<file path="src/rtl/ddr_pkg.sv">
// Shared DDR command encodings and command-arbiter state encoding.
// Used by the command FSM, the arbiter and the requester ports.
package ddr_pkg;

   localparam logic [3:0] CMD_RD     = 4'd1;
   localparam logic [3:0] CMD_WR     = 4'd2;
   localparam logic [3:0] CMD_RD_AP  = 4'd3;
   localparam logic [3:0] CMD_WR_AP  = 4'd4;
   localparam logic [3:0] CMD_PWRDWN = 4'd5;
   localparam logic [3:0] CMD_LMR    = 4'd6;
   localparam logic [3:0] CMD_SREF   = 4'd7;

   typedef enum logic [1:0] {
      StIdle,
      StIssue,
      StAckWait,
      StDoneWait
   } arb_state_e;

   function automatic logic cmd_legal(input logic [3:0] c);
      return (c >= CMD_RD) && (c <= CMD_SREF);
   endfunction

endpackage

</file>
<file path="src/rtl/rr_pick.sv">
// Round-robin picker: first request at or after ptr+1 (wrapping) wins; the
// pointer moves to the winner only when the caller consumes the grant.
module rr_pick #(
   parameter int unsigned NUM_REQ = 3
) (
   input  logic                       clk,
   input  logic                       rst,
   input  logic [NUM_REQ-1:0]         req,
   input  logic                       advance,
   output logic [NUM_REQ-1:0]         grant,
   output logic [$clog2(NUM_REQ)-1:0] idx,
   output logic                       any
);

   localparam int unsigned IW = $clog2(NUM_REQ);

   logic [IW-1:0] ptr_q;

   always_comb begin
      int j;
      grant = '0;
      idx   = '0;
      any   = 1'b0;
      j     = 0;
      for (int k = 0; k < int'(NUM_REQ); k++) begin
         j = int'(ptr_q) + 1 + k;
         if (j >= int'(NUM_REQ)) j = j - int'(NUM_REQ);
         if (!any && req[j]) begin
            any      = 1'b1;
            idx      = IW'(j);
            grant[j] = 1'b1;
         end
      end
   end

   // Reset to the last slot so requester 0 is first in line.
   always_ff @(posedge clk or posedge rst) begin
      if (rst) begin
         ptr_q <= IW'(NUM_REQ - 1);
      end else if (advance && any) begin
         ptr_q <= idx;
      end
   end

endmodule

</file>
<file path="src/rtl/ddr_cmd_arbiter.sv">
// Shares the DDR command FSM between NUM_REQ requesters, one command in flight.
// Optional macro REQ0_PRIORITY_EN gives requester 0 absolute priority.
module ddr_cmd_arbiter
   import ddr_pkg::*;
#(
   parameter int unsigned NUM_REQ     = 3,
   parameter int unsigned ADDR_W      = 24,
   parameter int unsigned ACK_TIMEOUT = 4
) (
   input  logic                        clk,
   input  logic                        rst,
   input  logic                        init_done,
   input  logic                        busy,
   input  logic [NUM_REQ-1:0]          req_valid,
   input  logic [4*NUM_REQ-1:0]        req_cmd,
   input  logic [ADDR_W*NUM_REQ-1:0]   req_addr,
   output logic [NUM_REQ-1:0]          req_ready,
   output logic [NUM_REQ-1:0]          req_done,
   output logic [NUM_REQ-1:0]          req_err,
   output logic [3:0]                  cmd,
   output logic                        cmd_valid,
   output logic [ADDR_W-1:0]           addr,
   output logic [$clog2(NUM_REQ)-1:0]  owner,
   output logic                        owner_valid
);

   localparam int unsigned IW = $clog2(NUM_REQ);
   localparam int unsigned TW = $clog2(ACK_TIMEOUT) + 1;

   logic [NUM_REQ-1:0] pick_req, pick_grant, win_grant, owner_oh;
   logic [IW-1:0]      pick_idx, win_idx;
   logic               pick_any, win_any, pick_adv, grant_ok, latch;
   logic [3:0]         sel_cmd;
   logic [ADDR_W-1:0]  sel_addr;

   arb_state_e         state_q, state_d;
   logic [TW-1:0]      timer_q, timer_d;
   logic [3:0]         cmd_q;
   logic [ADDR_W-1:0]  addr_q;
   logic [IW-1:0]      owner_q;
   logic               owner_valid_q, owner_valid_d;

   rr_pick #(
      .NUM_REQ (NUM_REQ)
   ) u_rr_pick (
      .clk     (clk),
      .rst     (rst),
      .req     (pick_req),
      .advance (pick_adv),
      .grant   (pick_grant),
      .idx     (pick_idx),
      .any     (pick_any)
   );

   always_comb begin
`ifdef REQ0_PRIORITY_EN
      // Requester 0 bypasses the rotation and leaves the pointer alone.
      pick_req = {req_valid[NUM_REQ-1:1], 1'b0};
      if (req_valid[0]) begin
         win_any   = 1'b1;
         win_idx   = '0;
         win_grant = NUM_REQ'(1);
      end else begin
         win_any   = pick_any;
         win_idx   = pick_idx;
         win_grant = pick_grant;
      end
      grant_ok = (state_q == StIdle) && init_done && !busy && win_any;
      pick_adv = grant_ok && !req_valid[0];
`else
      pick_req  = req_valid;
      win_any   = pick_any;
      win_idx   = pick_idx;
      win_grant = pick_grant;
      grant_ok  = (state_q == StIdle) && init_done && !busy && win_any;
      pick_adv  = grant_ok;
`endif
   end

   always_comb begin
      sel_cmd  = '0;
      sel_addr = '0;
      for (int i = 0; i < int'(NUM_REQ); i++) begin
         if (win_idx == IW'(i)) begin
            sel_cmd  = req_cmd[4*i +: 4];
            sel_addr = req_addr[ADDR_W*i +: ADDR_W];
         end
      end
   end

   assign owner_oh = NUM_REQ'(1) << owner_q;

   always_comb begin
      state_d       = state_q;
      timer_d       = timer_q;
      owner_valid_d = owner_valid_q;
      latch         = 1'b0;
      req_ready     = '0;
      req_done      = '0;
      req_err       = '0;
      cmd_valid     = 1'b0;
      if (state_q != StIdle && !init_done) begin
         // Losing init mid-command: the command is void, report it and drop it.
         req_err       = owner_oh;
         owner_valid_d = 1'b0;
         state_d       = StIdle;
      end else begin
         unique case (state_q)
            StIdle: begin
               if (grant_ok) begin
                  req_ready = win_grant;
                  if (cmd_legal(sel_cmd)) begin
                     latch         = 1'b1;
                     owner_valid_d = 1'b1;
                     state_d       = StIssue;
                  end else begin
                     req_err = win_grant;
                  end
               end
            end
            StIssue: begin
               cmd_valid = 1'b1;
               timer_d   = '0;
               state_d   = StAckWait;
            end
            StAckWait: begin
               if (busy) begin
                  state_d = StDoneWait;
               end else begin
                  timer_d = timer_q + 1'b1;
                  if (timer_d == TW'(ACK_TIMEOUT - 1)) state_d = StIssue;
               end
            end
            StDoneWait: begin
               if (!busy) begin
                  req_done      = owner_oh;
                  owner_valid_d = 1'b0;
                  state_d       = StIdle;
               end
            end
            default: state_d = StIdle;
         endcase
      end
   end

   always_ff @(posedge clk or posedge rst) begin
      if (rst) begin
         state_q       <= StIdle;
         timer_q       <= '0;
         cmd_q         <= '0;
         addr_q        <= '0;
         owner_q       <= '0;
         owner_valid_q <= 1'b0;
      end else begin
         state_q       <= state_d;
         timer_q       <= timer_d;
         owner_valid_q <= owner_valid_d;
         if (latch) begin
            cmd_q   <= sel_cmd;
            addr_q  <= sel_addr;
            owner_q <= win_idx;
         end
      end
   end

   assign cmd         = cmd_q;
   assign addr        = addr_q;
   assign owner       = owner_q;
   assign owner_valid = owner_valid_q;

endmodule
</file>
<file path="config.mk">
export PLATFORM = ihp-sg13g2
export DESIGN_NAME = ddr_cmd_arbiter
export DESIGN_NICKNAME = d
export VERILOG_FILES = /design/src/rtl/ddr_pkg.sv /design/src/rtl/rr_pick.sv /design/src/rtl/ddr_cmd_arbiter.sv
export SDC_FILE = /design/constraint.sdc
export NUM_CORES = 1
export LEC_CHECK = 0
export BUFFER_PORTS_ARGS = -buffer_cell sg13g2_buf_2
export CELL_PAD_IN_SITES_DETAIL_PLACEMENT = 1
export CELL_PAD_IN_SITES_GLOBAL_PLACEMENT = 1
export CORE_ASPECT_RATIO = 1.2
export CORE_MARGIN = 18
export CORE_UTILIZATION = 38
export DETAILED_ROUTE_END_ITERATION = 10
export GPL_TIMING_DRIVEN = 0
export PLACE_DENSITY = 0.95
export RECOVER_POWER = 25
export SLEW_MARGIN = 20
export SYNTH_ARGS = -nofsm -noshare
export SYNTH_HDL_FRONTEND = slang
export SYNTH_SLANG_ARGS = --single-unit
</file>
<file path="constraint.sdc">
create_clock -name clk -period 4.9 [get_ports clk]
set_input_delay 0.735 -clock clk [delete_from_list [all_inputs] [get_ports clk]]
set_output_delay 0.735 -clock clk [all_outputs]
set_load 0.02 [all_outputs]
</file>
<file path="ihp-sg13g2_excerpts/config.mk">
# Some lines of ihp-sg13g2/config.mk
# The design's config.mk overrides what is set with ?=.
export DONT_USE_CELLS += \
sg13g2_lgcp_1 \
sg13g2_sighold \
sg13g2_slgcp_1 \
sg13g2_dfrbp_2
export IO_PLACER_V ?= Metal2
export IO_PLACER_H ?= Metal3
export CORE_MARGIN ?= 17.5
export PLACE_DENSITY ?= 0.65
export MIN_ROUTING_LAYER    ?= Metal2
export MAX_ROUTING_LAYER    ?= Metal5
</file>
<file path="ihp-sg13g2_excerpts/tech.lef">
# Some lines of ihp-sg13g2/lef/sg13g2_tech.lef
LAYER Metal1
  TYPE ROUTING ;
  DIRECTION HORIZONTAL ;
  PITCH 0.42 ;
  WIDTH 0.16 ;
END Metal1
LAYER Metal2
  TYPE ROUTING ;
  DIRECTION VERTICAL ;
  PITCH 0.48 ;
  WIDTH 0.20 ;
END Metal2
LAYER Metal3
  TYPE ROUTING ;
  DIRECTION HORIZONTAL ;
  PITCH 0.42 ;
  WIDTH 0.20 ;
END Metal3
LAYER Metal4
  TYPE ROUTING ;
  DIRECTION VERTICAL ;
  PITCH 0.48 ;
  WIDTH 0.20 ;
END Metal4
LAYER Metal5
  TYPE ROUTING ;
  DIRECTION HORIZONTAL ;
  PITCH 0.42 ;
  WIDTH 0.20 ;
END Metal5
# Some lines of ihp-sg13g2/lef/sg13g2_stdcell.lef
SITE CoreSite
  CLASS CORE ;
  SIZE 0.48 BY 3.78 ;
END CoreSite
</file>
<file path="ihp-sg13g2_excerpts/setRC.tcl">
# Some lines of ihp-sg13g2/setRC.tcl
# kohm/um and pF/um, for estimates until the routed wires are extracted.
set_layer_rc -layer Metal2 -resistance 2.53519E-03 -capacitance 1.69121E-04
set_layer_rc -layer Metal3 -resistance 1.54329E-03 -capacitance 1.82832E-04
set_layer_rc -layer Metal4 -resistance 6.31424E-04 -capacitance 1.66454E-04
set_layer_rc -layer Metal5 -resistance 6.84051E-04 -capacitance 8.57431E-05
set_wire_rc -signal -resistance 2.07259E-03 -capacitance 1.73072E-04
set_wire_rc -clock -resistance 2.48603E-03 -capacitance 1.44812E-04
</file>
<file path="ihp-sg13g2_excerpts/cells.lib">
/* An excerpt, not the whole library; the values are those that the flow read. Cells: for some kinds
   of gate, the type with the most total area after synthesis of run 1. It also covers part of the
   worst setup path after layout of run 1. Delay tables are given for some arcs of that path. Of an
   arc's conditions, only those that set its delay on the path are kept. Further tables are
   examples, with their first few index points only. Everything else is left out. */
/* ihp-sg13g2/lib/sg13g2_stdcell_typ_1p20V_25C.lib */
library (sg13g2_stdcell_typ_1p20V_25C) {
  delay_model : table_lookup;
  capacitive_load_unit (1,pf);
  leakage_power_unit : "1pW";
  time_unit : "1ns";
  voltage_unit : "1V";
  nom_temperature : 25;
  nom_voltage : 1.2;
  operating_conditions (sg13g2_stdcell_typ_1p20V_25C) {
    process : 1;
    temperature : 25;
    voltage : 1.2;
  }
  lu_table_template (TIMING_DELAY_7x7ds1) {
    variable_1 : input_net_transition;
    variable_2 : total_output_net_capacitance;
  }
  power_lut_template (passive_POWER_7x1ds1) {
    variable_1 : input_transition_time;
  }
  cell (sg13g2_a221oi_1) {
    area : 14.5152;
    pin (Y) {
      direction : "output";
      function : "!((A1*A2)+(B1*B2)+C1)";
      timing () {
        related_pin : "B2";
        timing_sense : negative_unate;
        timing_type : combinational;
        when : "(A1 * !A2 * B1 * !C1)";
        cell_fall (TIMING_DELAY_7x7ds1) {
          index_1 ("0.0186, 0.0966, 0.174, 0.3294, 0.6408, 1.263, 2.5074");
          index_2 ("0.001, 0.0234, 0.039, 0.0648, 0.108, 0.18, 0.3");
          values ( \
            "0.0498867, 0.144557, 0.208951, 0.315094, 0.492748, 0.787983, 1.27972", \
            "0.0800068, 0.18212, 0.247017, 0.353326, 0.530963, 0.826473, 1.31815", \
            "0.100425, 0.214726, 0.282057, 0.389489, 0.567224, 0.862767, 1.35506", \
            "0.129374, 0.268733, 0.343758, 0.457696, 0.638548, 0.934714, 1.42675", \
            "0.1694, 0.353987, 0.444873, 0.575019, 0.771857, 1.07811, 1.5724", \
            "0.220905, 0.479876, 0.597688, 0.762222, 0.994104, 1.3355, 1.85523", \
            "0.286116, 0.650508, 0.818112, 1.03769, 1.33628, 1.75066, 2.34459" \
          );
        }
      }
    }
    pin (A1) {
      direction : "input";
      capacitance : 0.00296655;
      rise_capacitance : 0.00294125;
      fall_capacitance : 0.00299185;
    }
    pin (A2) {
      direction : "input";
      capacitance : 0.00300247;
      rise_capacitance : 0.00305076;
      fall_capacitance : 0.00295419;
    }
    pin (B1) {
      direction : "input";
      capacitance : 0.00292453;
      rise_capacitance : 0.00291621;
      fall_capacitance : 0.00293285;
    }
    pin (B2) {
      direction : "input";
      capacitance : 0.00302059;
      rise_capacitance : 0.00308525;
      fall_capacitance : 0.00295594;
    }
    pin (C1) {
      direction : "input";
      capacitance : 0.0028559;
      rise_capacitance : 0.00293337;
      fall_capacitance : 0.00277843;
    }
  }
  cell (sg13g2_a22oi_1) {
    area : 10.8486;
    cell_leakage_power : 138.865;
    pin (Y) {
      direction : "output";
      function : "!((A1*A2)+(B1*B2))";
    }
    pin (A1) {
      direction : "input";
      capacitance : 0.00310361;
      rise_capacitance : 0.00308057;
      fall_capacitance : 0.00312665;
    }
    pin (A2) {
      direction : "input";
      capacitance : 0.00309569;
      rise_capacitance : 0.00314706;
      fall_capacitance : 0.00304433;
    }
    pin (B1) {
      direction : "input";
      capacitance : 0.00303787;
      rise_capacitance : 0.00317505;
      fall_capacitance : 0.0029007;
    }
    pin (B2) {
      direction : "input";
      capacitance : 0.00301539;
      rise_capacitance : 0.00307879;
      fall_capacitance : 0.002952;
    }
  }
  cell (sg13g2_buf_4) {
    area : 14.5152;
    pin (X) {
      direction : "output";
      function : "A";
      timing () {
        related_pin : "A";
        timing_sense : positive_unate;
        timing_type : combinational;
        cell_rise (TIMING_DELAY_7x7ds1) {
          index_1 ("0.0186, 0.0966, 0.174, 0.3294, 0.6408, 1.263, 2.5074");
          index_2 ("0.001, 0.0936, 0.156, 0.2592, 0.432, 0.72, 1.2");
          values ( \
            "0.0708627, 0.146472, 0.190494, 0.262318, 0.382614, 0.582578, 0.915767", \
            "0.112562, 0.189354, 0.233147, 0.305124, 0.425221, 0.625319, 0.958699", \
            "0.142069, 0.221334, 0.264958, 0.336668, 0.456993, 0.657009, 0.989728", \
            "0.186016, 0.270647, 0.313167, 0.384914, 0.504516, 0.704125, 1.03711", \
            "0.250398, 0.343617, 0.387176, 0.458528, 0.576566, 0.774763, 1.10751", \
            "0.343592, 0.452729, 0.497676, 0.567669, 0.685707, 0.882699, 1.21466", \
            "0.476174, 0.609273, 0.659483, 0.731131, 0.84833, 1.04444, 1.3752" \
          );
        }
      }
    }
    pin (A) {
      direction : "input";
      capacitance : 0.00370215;
      rise_capacitance : 0.0038592;
      fall_capacitance : 0.00354511;
    }
  }
  cell (sg13g2_dfrbpq_1) {
    area : 48.9888;
    cell_leakage_power : 510.516;
    pin (Q) {
      direction : "output";
      function : "IQ";
    }
    pin (CLK) {
      direction : "input";
      capacitance : 0.00276968;
      rise_capacitance : 0.00296935;
      fall_capacitance : 0.00253673;
      internal_power () {
        rise_power (passive_POWER_7x1ds1) {
          index_1 ("0.0186, 0.0966");
          values ( \
            "0.0110468, 0.0106605" \
          );
        }
      }
    }
    pin (D) {
      direction : "input";
      capacitance : 0.00141962;
      rise_capacitance : 0.00140953;
      fall_capacitance : 0.00142972;
    }
    pin (RESET_B) {
      direction : "input";
      capacitance : 0.00508666;
      rise_capacitance : 0.00509659;
      fall_capacitance : 0.00507838;
    }
    ff (IQ,IQN) {
      clear : "RESET_B'";
      clocked_on : "CLK";
      next_state : "D";
    }
  }
  cell (sg13g2_mux2_1) {
    area : 18.144;
    cell_leakage_power : 246.339;
    pin (X) {
      direction : "output";
      function : "(!S*A0)+(S*A1)";
    }
    pin (A0) {
      direction : "input";
      capacitance : 0.00278055;
      rise_capacitance : 0.00282301;
      fall_capacitance : 0.00273808;
    }
    pin (A1) {
      direction : "input";
      capacitance : 0.00288461;
      rise_capacitance : 0.0029269;
      fall_capacitance : 0.00284232;
    }
    pin (S) {
      direction : "input";
      capacitance : 0.00505031;
      rise_capacitance : 0.00509659;
      fall_capacitance : 0.00500403;
    }
  }
  cell (sg13g2_o21ai_1) {
    area : 9.072;
    cell_leakage_power : 126.64;
    pin (Y) {
      direction : "output";
      function : "!((A1+A2)*B1)";
    }
    pin (A1) {
      direction : "input";
      capacitance : 0.00337155;
      rise_capacitance : 0.00346418;
      fall_capacitance : 0.00327892;
    }
    pin (A2) {
      direction : "input";
      capacitance : 0.0033406;
      rise_capacitance : 0.00352754;
      fall_capacitance : 0.00315366;
    }
    pin (B1) {
      direction : "input";
      capacitance : 0.00320963;
      rise_capacitance : 0.00329962;
      fall_capacitance : 0.00311964;
    }
  }
}
</file>
=== The excerpt's cells in the synthesized netlist of run 1 ===
{| class="wikitable"
|+ Cells by type
! library cell !! number !! area (µm²)
|-
| dfrbpq_1 || 38 || 1861.6
|-
| mux2_1 || 26 || 471.7
|-
| o21ai_1 || 41 || 372.0
|-
| a22oi_1 || 27 || 292.9
|-
| a221oi_1 || 3 || 43.5
|-
| buf_4 || 3 || 43.5
|-
| types not in the excerpt (22) || 120 || 970.7
|-
| all cells || 258 || 4056.0
|}

=== Slew, load and delay along the final worst setup path of run 1 ===
Loads are pin plus wire capacitance. Wire resistance can move a delay away from a plain table lookup.

* Kind: input to output
* Arrival at the input port: 0.7350 ns

{| class="wikitable"
|+ Arcs
! library cell !! timing arc !! edges !! wire delay to the input (ns) !! input slew (ns) !! load capacitance (pF) !! cell delay (ns)
|-
| buf_4 || A -> X || rise -> rise || 0.0000 || 0.0001 || 0.0113 || 0.0694
|-
| buf_1 || A -> X || rise -> rise || 0.0001 || 0.0277 || 0.0310 || 0.1403
|-
| or2_1 || A -> X || rise -> rise || 0.0003 || 0.1321 || 0.0050 || 0.1165
|-
| a221oi_1 || B2 -> Y || rise -> fall || 0.0000 || 0.0338 || 0.0134 || 0.1088
|-
| buf_2 || A -> X || fall -> fall || 0.0000 || 0.1216 || 0.0154 || 0.1248
|-
| buf_1 || A -> X || fall -> fall || 0.0001 || 0.0383 || 0.0459 || 0.1663
|-
| a221oi_1 || B1 -> Y || fall -> rise || 0.0006 || 0.1465 || 0.0290 || 0.3921
|-
| a21oi_1 || A2 -> Y || rise -> fall || 0.0005 || 0.4127 || 0.0170 || 0.2391
|-
| o21ai_1 || A1 -> Y || fall -> rise || 0.0003 || 0.1663 || 0.0050 || 0.1419
|-
| buf_2 || A -> X || rise -> rise || 0.0000 || 0.0999 || 0.0223 || 0.1275
|}

* Arrival: 2.3640 ns
* Data required time: 4.1650 ns
* Path slack: 1.8010 ns

==> results of run 1 <==
## cell type report
| type | instances | area [µm²] | share of cell area |
|---|---|---|---|
| clock inverters | 2 | 10.89 | 0.001975 |
| flip-flops and latches | 38 | 1862 | 0.3377 |
| inverters | 42 | 228.6 | 0.04147 |
| repair buffers | 149 | 1314 | 0.2383 |
| plain buffers | 15 | 152.4 | 0.02765 |
| multi-input cells | 163 | 1814 | 0.3292 |
| clock buffers | 9 | 130.6 | 0.02370 |
## cells by family (layout without fill, tap and decap cells)
kind of cell	Yosys count	in the layout	synth area share
AO/OA/AOI/OAI	86	86	0.2113
buffers and inverters	57	217	0.09394
AND/OR/NAND/NOR	50	50	0.1159
flip-flops	38	38	0.4590
multiplexers	26	26	0.1163
XOR/XNOR	1	1	0.003579
## registers in the layout, indices dropped and copies added, names as in the netlist
register,count
state_q,2
addr,24
timer_q,3
owner,2
owner_valid,1
u_rr_pick.ptr_q,2
cmd,4
## per-layer routing
layer	global-route usage	vias to the layer above	share of wire
Metal5	0	-	0
Metal3	0.1257	42	0.41
Metal2	0.2555	1115	0.57
Metal1	-	1254	-
Metal4	0	0	0.022
## cells in the mapped netlist, drive strengths merged
| master | instances |
|---|---|
| a21o | 2 |
| nor2 | 9 |
| xor2 | 1 |
| and2 | 3 |
| a221oi | 3 |
| nand2 | 2 |
| nand3b | 1 |
| nand3 | 5 |
| and4 | 1 |
| nand2b | 5 |
| nor4 | 3 |
| or2 | 6 |
| a22oi | 27 |
| nand4 | 2 |
| nor3 | 5 |
| o21ai | 41 |
| mux2 | 26 |
| inv | 42 |
| buf | 15 |
| a21oi | 13 |
| and3 | 4 |
| nor2b | 4 |
| dfrbpq | 38 |
## path summary, 6_finish.rpt
kind | startpoint | end | slack [ps] | cells after the start
max reg2reg | u_rr_pick.ptr_q[1] | addr[1] | 2580 | 11
max | req_valid[2] | req_err[2] | 1800 | 10
min in group asynchronous | rst | cmd[3] | 920 | 3
max in group asynchronous | rst | addr[8] | 3420 | 5
min | cmd[3] | cmd[3] | 290 | 1
min reg2reg | cmd[3] | cmd[3] | 290 | 1
## report_power, final
group | total (mW) | internal, mW | switching (mW)
registers | 0.670 | 0.607 | 0.0625
logic | 0.463 | 0.208 | 0.255
clock network | 0.141 | 0.0685 | 0.0719
## per-stage QoR
stage | setup slack (ps) | area (µm²) | util | std cells
6_report | 1801 | 5512 | 0.5345 | 418
5_1_grt | 1616 | 5512 | 0.5345 | 418
4_1_cts | 1792 | 5516 | 0.5348 | 418
3_5_place_dp | 1807 | 5374 | 0.5211 | 407
3_3_place_gp | 2020 | 5236 | 0.5077 | 388
2_1_floorplan | 2345 | 4057 | - | 258
==> metrics.yaml, run 1 <==
grt:
  first_global_vias: 2641
  gr-usage-all-layers: 0.09045
  overflow: 0
  grt_max_degree: 9
  grt_pass1_wl_um: 19010
  antenna_found_initial: 0
synth:
  ys_ff_latch: 38
  syn_inst: 258
  yosysTopAreaCell: "dfrbpq_1"
  syn_nets: 349
  syn_area_per_cell_um2: 15.72
  syn-cell-area_um2: 4057
  ys_warn_count: 1
  ys_types: 28
  synth_seq_area_share: 0.4590
  synth_top_area_frac: 0.4590
  synth.area.top_cells: "dfrbpq_1 (46%), mux2_1 (12%), o21ai_1 (9.2%), a22oi_1 (7.2%), inv_1 (5.6%)"
place:
  dp_hpwl_um: 10590
  gp_congestion: 0.5782
  numPortBuffers: 130
detailed_routing:
  avgRoutedWirePerCell_um: 30.13
  wl_metal4_um: 281
  antenna_left: 0
  firstDrtPassIters: 4
  vias: 2411
  vias_per_cell: 5.768
  drt-total-wl_um: 12600
  drt_iter0_markers: 135
  drc: 0
  wl_metal3_um: 5140
  metal2Wirelength_um: 7174
power:
  power.total_mw: 1.273
  p_leak_nw: 284.0
  peakVddDrop_v: 0.001529
  pwr_density_cell_nw_per_um2: 231.0
floorplanning:
  num_rows: 29
  die_h_um: 149.2
  start_util: 0.3934
  core_um2: 10310
  die-width_um: 130.3
  num_tap_cells: 0
  io_pins: 132
  die_area_um2: 19440
clock_tree:
  cts_root_buffer: "buf_4"
  cts_resized: 0
  cts_tree: "built"
  path_clk_slew_ps: 40
  cts_htree_levels: 3
  cts-buffers-inserted: 9
  cts-hold-fix-buffers: 0
  clk_path_buf_depth: 2
  numClockSinks: 38
  cts_setup_buffers: 0
  insertion_delay_ps: 230
sta:
  setup-violations-final: 0
  setup_tns_ps: 0
  drv_fanout: 0
  period_share: 0.6325
  rsz0062_at_grt: "false"
  holdWs_ps: 288.1
  period_minus_slack_ps: 3099
  tightest_slew_ps: 412.7
  skew_ps: 6.384
  report.final.slew_viol_count: 0
  fmax_ghz: 0.3227
  hold_viol: 0
  max_slew_margin: 0.8354
job:
  max_cap_viol_count: 0
min_path:
  hp-class: "flip-flop to flip-flop"
layout:
  fillCellCount: 776
  areaGrowthSynthToFinish_pct: 35.87
  drive_gt1_frac: 0.3493
  final_common_cell: "buf_2"
  final_cell_mix: "buf_2 (131), inv_1 (44), o21ai_1 (41), dfrbpq_1 (38), buf_1 (29)"
  insertedDiodeCount: 0
  nets: 509
worst_setup_path:
  slowest_stage: "a221oi_1"
  end_kind: "output pin"
  cp-start-kind: "input pin"
  cp.required_ps: 4160
  critical_path.max_stage_delay_ps: 390
  crit_type: "input pin to output pin"
  crit_fanout: 8
  crit_chain: "buf_4 > buf_1 > or2_1 > a221oi_1 > buf_2 > buf_1 > a221oi_1 > a21oi_1 > o21ai_1 > buf_2"
  critPathBufInv: 5
  arrival_ps: 2360
  cp_top_family: "compound AO/OA/AOI/OAI gates"
outcome:
  outcome: "completed"
Note: power is estimated with default switching activity, not from simulation.
==> inputs of run 2 (changes only) <==
CORE_UTILIZATION = 32   (was 38)
PLACE_DENSITY = 0.87   (was 0.95)
clock period = 2.8 ns   (was 4.9 ns; I/O delays follow)
==> metrics.yaml, run 2 (synthesis gave the netlist of run 1 again) <==
detailed_routing:
  firstDrtPassIters: 4
  antenna_left: 0
  wl_metal3_um: 5102
  metal2Wirelength_um: 6918
  drt-total-wl_um: 12200
  wl_metal4_um: 183
  drt_iter0_markers: 136
  vias: 2379
  avgRoutedWirePerCell_um: 29.13
  drc: 0
  vias_per_cell: 5.678
sta:
  fmax_ghz: 0.4050
  setup_tns_ps: 0
  period_minus_slack_ps: 2469
  setup-violations-final: 0
  max_slew_margin: 0.8454
  period_share: 0.8818
  tightest_slew_ps: 387.8
  report.final.slew_viol_count: 0
  holdWs_ps: 288.9
  hold_viol: 0
  drv_fanout: 0
  skew_ps: 5.040
  rsz0062_at_grt: "false"
min_path:
  min_from: "cmd[3]"
  hp-class: "flip-flop to flip-flop"
worst_setup_path:
  end_kind: "flip-flop"
  crit_chain: "buf_4 > buf_1 > or2_1 > a221oi_1 > buf_2 > buf_1 > a22oi_1 > and4_1 > a21oi_2 > buf_4 > buf_1 > buf_8 > buf_1 > mux2_1"
  cp-start-kind: "input pin"
  cp_common_cell: "buf_1"
  crit_fanout: 8
  arrival_ps: 2580
  crit_type: "input pin to flip-flop"
  r2r_cells: 12
  slowest_stage: "buf_1"
  worstReg2RegStart: "state_q[1]"
  cp.required_ps: 2910
  crit_start: "req_valid[2]"
  crit_end: "addr[0]"
  reg2reg_to: "addr[0]"
  crit_cells: 14
  cp_top_family: "buffers and inverters"
  critical_path.max_stage_delay_ps: 230
  rrSetupSlack_ps: 460
  critPathBufInv: 8
place:
  gp_congestion: 0.5997
  numPortBuffers: 130
  dp_hpwl_um: 10400
layout:
  fillCellCount: 920
  nets: 510
  register_area_um2: 1862
  drive_gt1_frac: 0.3198
  final_cell_mix: "buf_2 (119), inv_1 (44), buf_1 (42), o21ai_1 (41), dfrbpq_1 (38)"
  multi_input_area_um2: 1814
  insertedDiodeCount: 0
  areaGrowthSynthToFinish_pct: 35.51
  final_common_cell: "buf_2"
  largest_reg_flops: 24
floorplanning:
  start_util: 0.3281
  die-width_um: 138.8
  io_pins: 132
  core_um2: 12370
  die_h_um: 159.3
  num_rows: 32
  die_area_um2: 22110
  num_tap_cells: 0
grt:
  gr-usage-all-layers: 0.07503
  antenna_found_initial: 0
  first_global_vias: 2644
  grt_max_degree: 9
  overflow: 0
  grt_pass1_wl_um: 18370
clock_tree:
  cts-hold-fix-buffers: 0
  cts_root_buffer: "buf_4"
  numClockSinks: 38
  insertion_delay_ps: 220
  cts_htree_levels: 3
  cts_resized: 0
  clk_path_buf_depth: 2
  cts-buffers-inserted: 9
  path_clk_slew_ps: 40
  cts_tree: "built"
  cts_setup_buffers: 0
outcome:
  outcome: "completed"
power:
  p_leak_nw: 417.7
  peakVddDrop_v: 0.007042
  pwr_density_cell_nw_per_um2: 398.3
job:
  max_cap_viol_count: 0
run 2: worst register-to-register path, stage by stage, from the launching register on:
cell	delay, ps
dfrbpq_1	170
buf_2	70
buf_1	140
nor4_1	330
o21ai_1	230
nand3b_1	150
buf_1	140
a21oi_2	100
buf_4	120
buf_1	230
buf_8	150
buf_1	200
mux2_1	210
run 2: how the worst min path moves through the flow:
| stage | endpoint | slack [ps] | depth (start not counted) |
|---|---|---|---|
| after floorplan | timer_q[1] | 300 | 2 |
| after global placement | cmd[3] | 280 | 1 |
| after detailed placement | cmd[3] | 280 | 1 |
| after CTS | cmd[3] | 290 | 1 |
| after global routing | cmd[3] | 300 | 1 |
| final | cmd[3] | 290 | 1 |
run 2: layout make-up:
class                           count  share of cell area
Buffer                             15             0.02772
Multi-Input combinational cell    163              0.3300
Clock inverter                      2            0.001980
Sequential cell                    38              0.3386
Timing Repair Buffer              150              0.2363
Clock buffer                        9             0.02376
Inverter                           42             0.04158
run 2: metrics by stage:
step | instances | power, mW | instance area [µm²] | util | setup WS (ps)
global placement | 388 | 1.939 | 5236 | 0.4234 | 525.0
global route | 419 | 2.320 | 5498 | 0.4445 | 136.6
floorplan | 258 | 1.633 | 4057 | - | 874.9
detailed placement | 408 | 1.987 | 5382 | 0.4352 | 57.24
CTS | 419 | 2.235 | 5523 | 0.4466 | 303.5
finish | 419 | 2.190 | 5498 | 0.4445 | 330.9
run 2: power by group:
part / internal, mW / total (mW) / switching [mW]
registers: 1.06 / 1.16 / 0.0983
logic: 0.347 / 0.784 / 0.437
clock network: 0.120 / 0.245 / 0.125
run 2: routing by layer:
layer / GRT usage / share of wire / vias to the layer above
Metal2: 0.1998 / 0.57 / 1090
Metal5: 0 / 0 / -
Metal3: 0.1103 / 0.42 / 35
Metal4: 0.001472 / 0.015 / 0
Metal1: - / - / 1254
==> inputs of run 3 (changes only) <==
PLACE_DENSITY = 0.85   (was 0.87)
SYNTH_HIERARCHICAL = 1   (was not set)
==> metrics.yaml, run 3 <==
outcome:
  outcome: "completed"
clock_tree:
  clk_path_buf_depth: 2
  cts_htree_levels: 3
  cts_tree: "built"
  insertion_delay_ps: 230
  cts_root_buffer: "buf_4"
  numClockSinks: 38
  path_clk_slew_ps: 40
  cts-hold-fix-buffers: 0
  cts-buffers-inserted: 9
sta:
  drv_fanout: 0
  max_slew_margin: 0.8945
  skew_ps: 6.947
  period_minus_slack_ps: 2572
  setup-violations-final: 0
  report.final.slew_viol_count: 0
  period_share: 0.9186
  fmax_ghz: 0.3888
  setup_tns_ps: 0
  hold_viol: 0
  rsz0062_at_grt: "false"
  tightest_slew_ps: 264.6
worst_setup_path:
  critical_path.max_stage_delay_ps: 210
  worstReg2RegStart: "u_rr_pick/ptr_q[1]"
  crit_chain: "buf_8 > buf_1 > and2_1 > a221oi_1 > buf_1 > buf_8 > buf_2 > nor2b_1 > buf_4 > buf_2 > a22oi_1 > nand3_1 > and2_1 > o21ai_1 > buf_2"
  rrSetupSlack_ps: 240
  cp_top_family: "buffers and inverters"
  crit_type: "flip-flop to output pin"
  cp_common_cell: "buf_2"
  crit_fanout: 8
  critPathBufInv: 8
  cp.required_ps: 2380
  reg2reg_to: "addr[20]"
  end_kind: "output pin"
  cp-start-kind: "flip-flop"
  arrival_ps: 2150
  slowest_stage: "a221oi_1"
  crit_cells: 15
  r2r_cells: 18
layout:
  final_cell_mix: "buf_2 (122), buf_1 (48), o21ai_1 (44), dfrbpq_1 (38)"
  finalNonFillerCells: 453
  design_area_um2: 5866
  areaGrowthSynthToFinish_pct: 34.21
  drive_gt1_frac: 0.3113
  fillCellCount: 986
  insertedDiodeCount: 0
  final_common_cell: "buf_2"
  nets: 544
  largest_reg_flops: 24
place:
  numPortBuffers: 131
  dp_hpwl_um: 11480
  dp_cells: 438
  gp_congestion: 0.5833
  place_area_um2: 5719
synth:
  synth_common_cells: "o21ai_1 (44), dfrbpq_1 (38), a21oi_1 (31), nor2b_1 (31), mux2_1 (30)"
  syn_nets: 376
  syn_area_per_cell_um2: 15.34
  ys_ff_latch: 38
  yosysMostFrequentCell: "o21ai_1"
  ys_types: 27
  ys_warn_count: 4
  ys.flop_type: "dfrbpq_1"
  syn_inst: 285
  synth_top_area_frac: 0.4259
  yosysTopAreaCell: "dfrbpq_1"
  synth.area.top_cells: "dfrbpq_1 (43%), mux2_1 (12%), o21ai_1 (9.1%), a21oi_1 (6.4%), nor2b_1 (6.4%)"
  synth_seq_area_share: 0.4259
  syn-cell-area_um2: 4371
floorplanning:
  num_rows: 33
  io_pins: 132
  start_util: 0.3303
  die_area_um2: 23400
  num_tap_cells: 0
  die_h_um: 164.0
  die-width_um: 142.7
  core_um2: 13230
grt:
  first_global_vias: 2712
  gr-usage-all-layers: 0.07841
  overflow: 0
  grt_max_degree: 9
  antenna_found_initial: 0
  grt_pass1_wl_um: 19720
power:
  peakVddDrop_v: 0.003237
  pwr_density_cell_nw_per_um2: 403.2
  p_leak_nw: 448.3
detailed_routing:
  firstDrtPassIters: 4
  vias: 2526
  drt-total-wl_um: 13470
  antenna_left: 0
  drt_iter0_markers: 160
  drc: 0
  avgRoutedWirePerCell_um: 29.73
  vias_per_cell: 5.576
min_path:
  hold_path_end: "cmd[3]"
  holdPathStages: 1
  hp-class: "flip-flop to flip-flop"
  min_from: "cmd[3]"
job:
  max_cap_viol_count: 0
run 3: cell types whose count changed in the layout (fill, tap and decap cells not counted), moves of 6 or more:
cell / before / now
a21oi_1: 12 / 31
or2_1: 6 / 0
nor2b_1: 3 / 31
nand2_1: 2 / 28
a22oi_1: 27 / 7
buf_1: 42 / 48
inv_1: 44 / 17
run 3: stage by stage:
| step | total power [mW] | hold WS, ps | utilization | worst slack [ps] |
|---|---|---|---|---|
| after floorplan | 1.749 | 281.1 | - | 835.4 |
| after global placement | 2.074 | 265.7 | 0.4201 | 518.8 |
| after detailed placement | 2.150 | 272.1 | 0.4322 | -350.9 |
| after CTS | 2.400 | 284.0 | 0.4443 | 4.649 |
| after global routing | 2.510 | 309.5 | 0.4433 | 23.37 |
| final | 2.365 | 278.0 | 0.4433 | 228.0 |
run 3: cell families (layout without fill, tap and decap cells):
kind of cell | after synthesis | in the layout | share of synthesized area
AO/OA/AOI/OAI | 86 | 86 | 0.1851
AND/OR/NAND/NOR | 95 | 95 | 0.1876
XOR/XNOR | 1 | 1 | 0.003321
multiplexers | 30 | 30 | 0.1245
flip-flops | 38 | 38 | 0.4259
buffers and inverters | 35 | 203 | 0.07348
run 3: cell type report:
class / count / area, µm² / area share
flip-flops and latches: 38 / 1862 / 0.3174
repair buffers: 157 / 1361 / 0.2320
inverters: 15 / 81.65 / 0.01392
clock buffers: 9 / 130.6 / 0.02227
multi-input cells: 212 / 2188 / 0.3730
plain buffers: 20 / 232.2 / 0.03959
clock inverters: 2 / 10.89 / 0.001856
run 3: power breakdown:
| group | switching (mW) | internal (mW) |
|---|---|---|
| registers | 0.0942 | 1.05 |
| clock network | 0.122 | 0.120 |
| logic | 0.538 | 0.437 |
run 3: worst max path at each step:
stage / from / to / slack, ps
2_1_floorplan: req_valid[2] / req_err[2] / 840
3_3_place_gp: req_valid[2] / req_err[2] / 520
3_5_place_dp: req_valid[2] / addr[18] / -350
4_1_cts: u_rr_pick/ptr_q[1] / req_err[2] / 5
5_1_grt: u_rr_pick/ptr_q[1] / req_err[2] / 20
6_report: u_rr_pick/ptr_q[1] / req_err[2] / 230
run 3: layer usage:
metal	GRT usage	vias to the layer above	wire length [µm]
Metal1	-	1342	-
Metal2	0.2116	1146	7805
Metal3	0.1130	38	5492
Metal4	0	0	169
Metal5	0	-	0
run 3: repair_timing:
item,4_1_cts,5_1_grt
hold endpoints to repair,0,0
setup buffers,2,2
pin swaps,2,1
gates resized for setup,2,3
endpoints found under the setup margin,10,19
run 3: worst register-to-register path: stages, from the launching register on:
cell and delay, ps:
dfrbpq_1 180, buf_8 70, buf_1 130, and2_1 120, a221oi_1 210, buf_1 140, buf_8 80, buf_2 120
nor2b_1 130, buf_4 100, buf_2 120, a22oi_1 130, nand3_1 80, nor2b_2 140, buf_8 100, buf_2 160
buf_8 120, buf_2 140, mux2_1 180
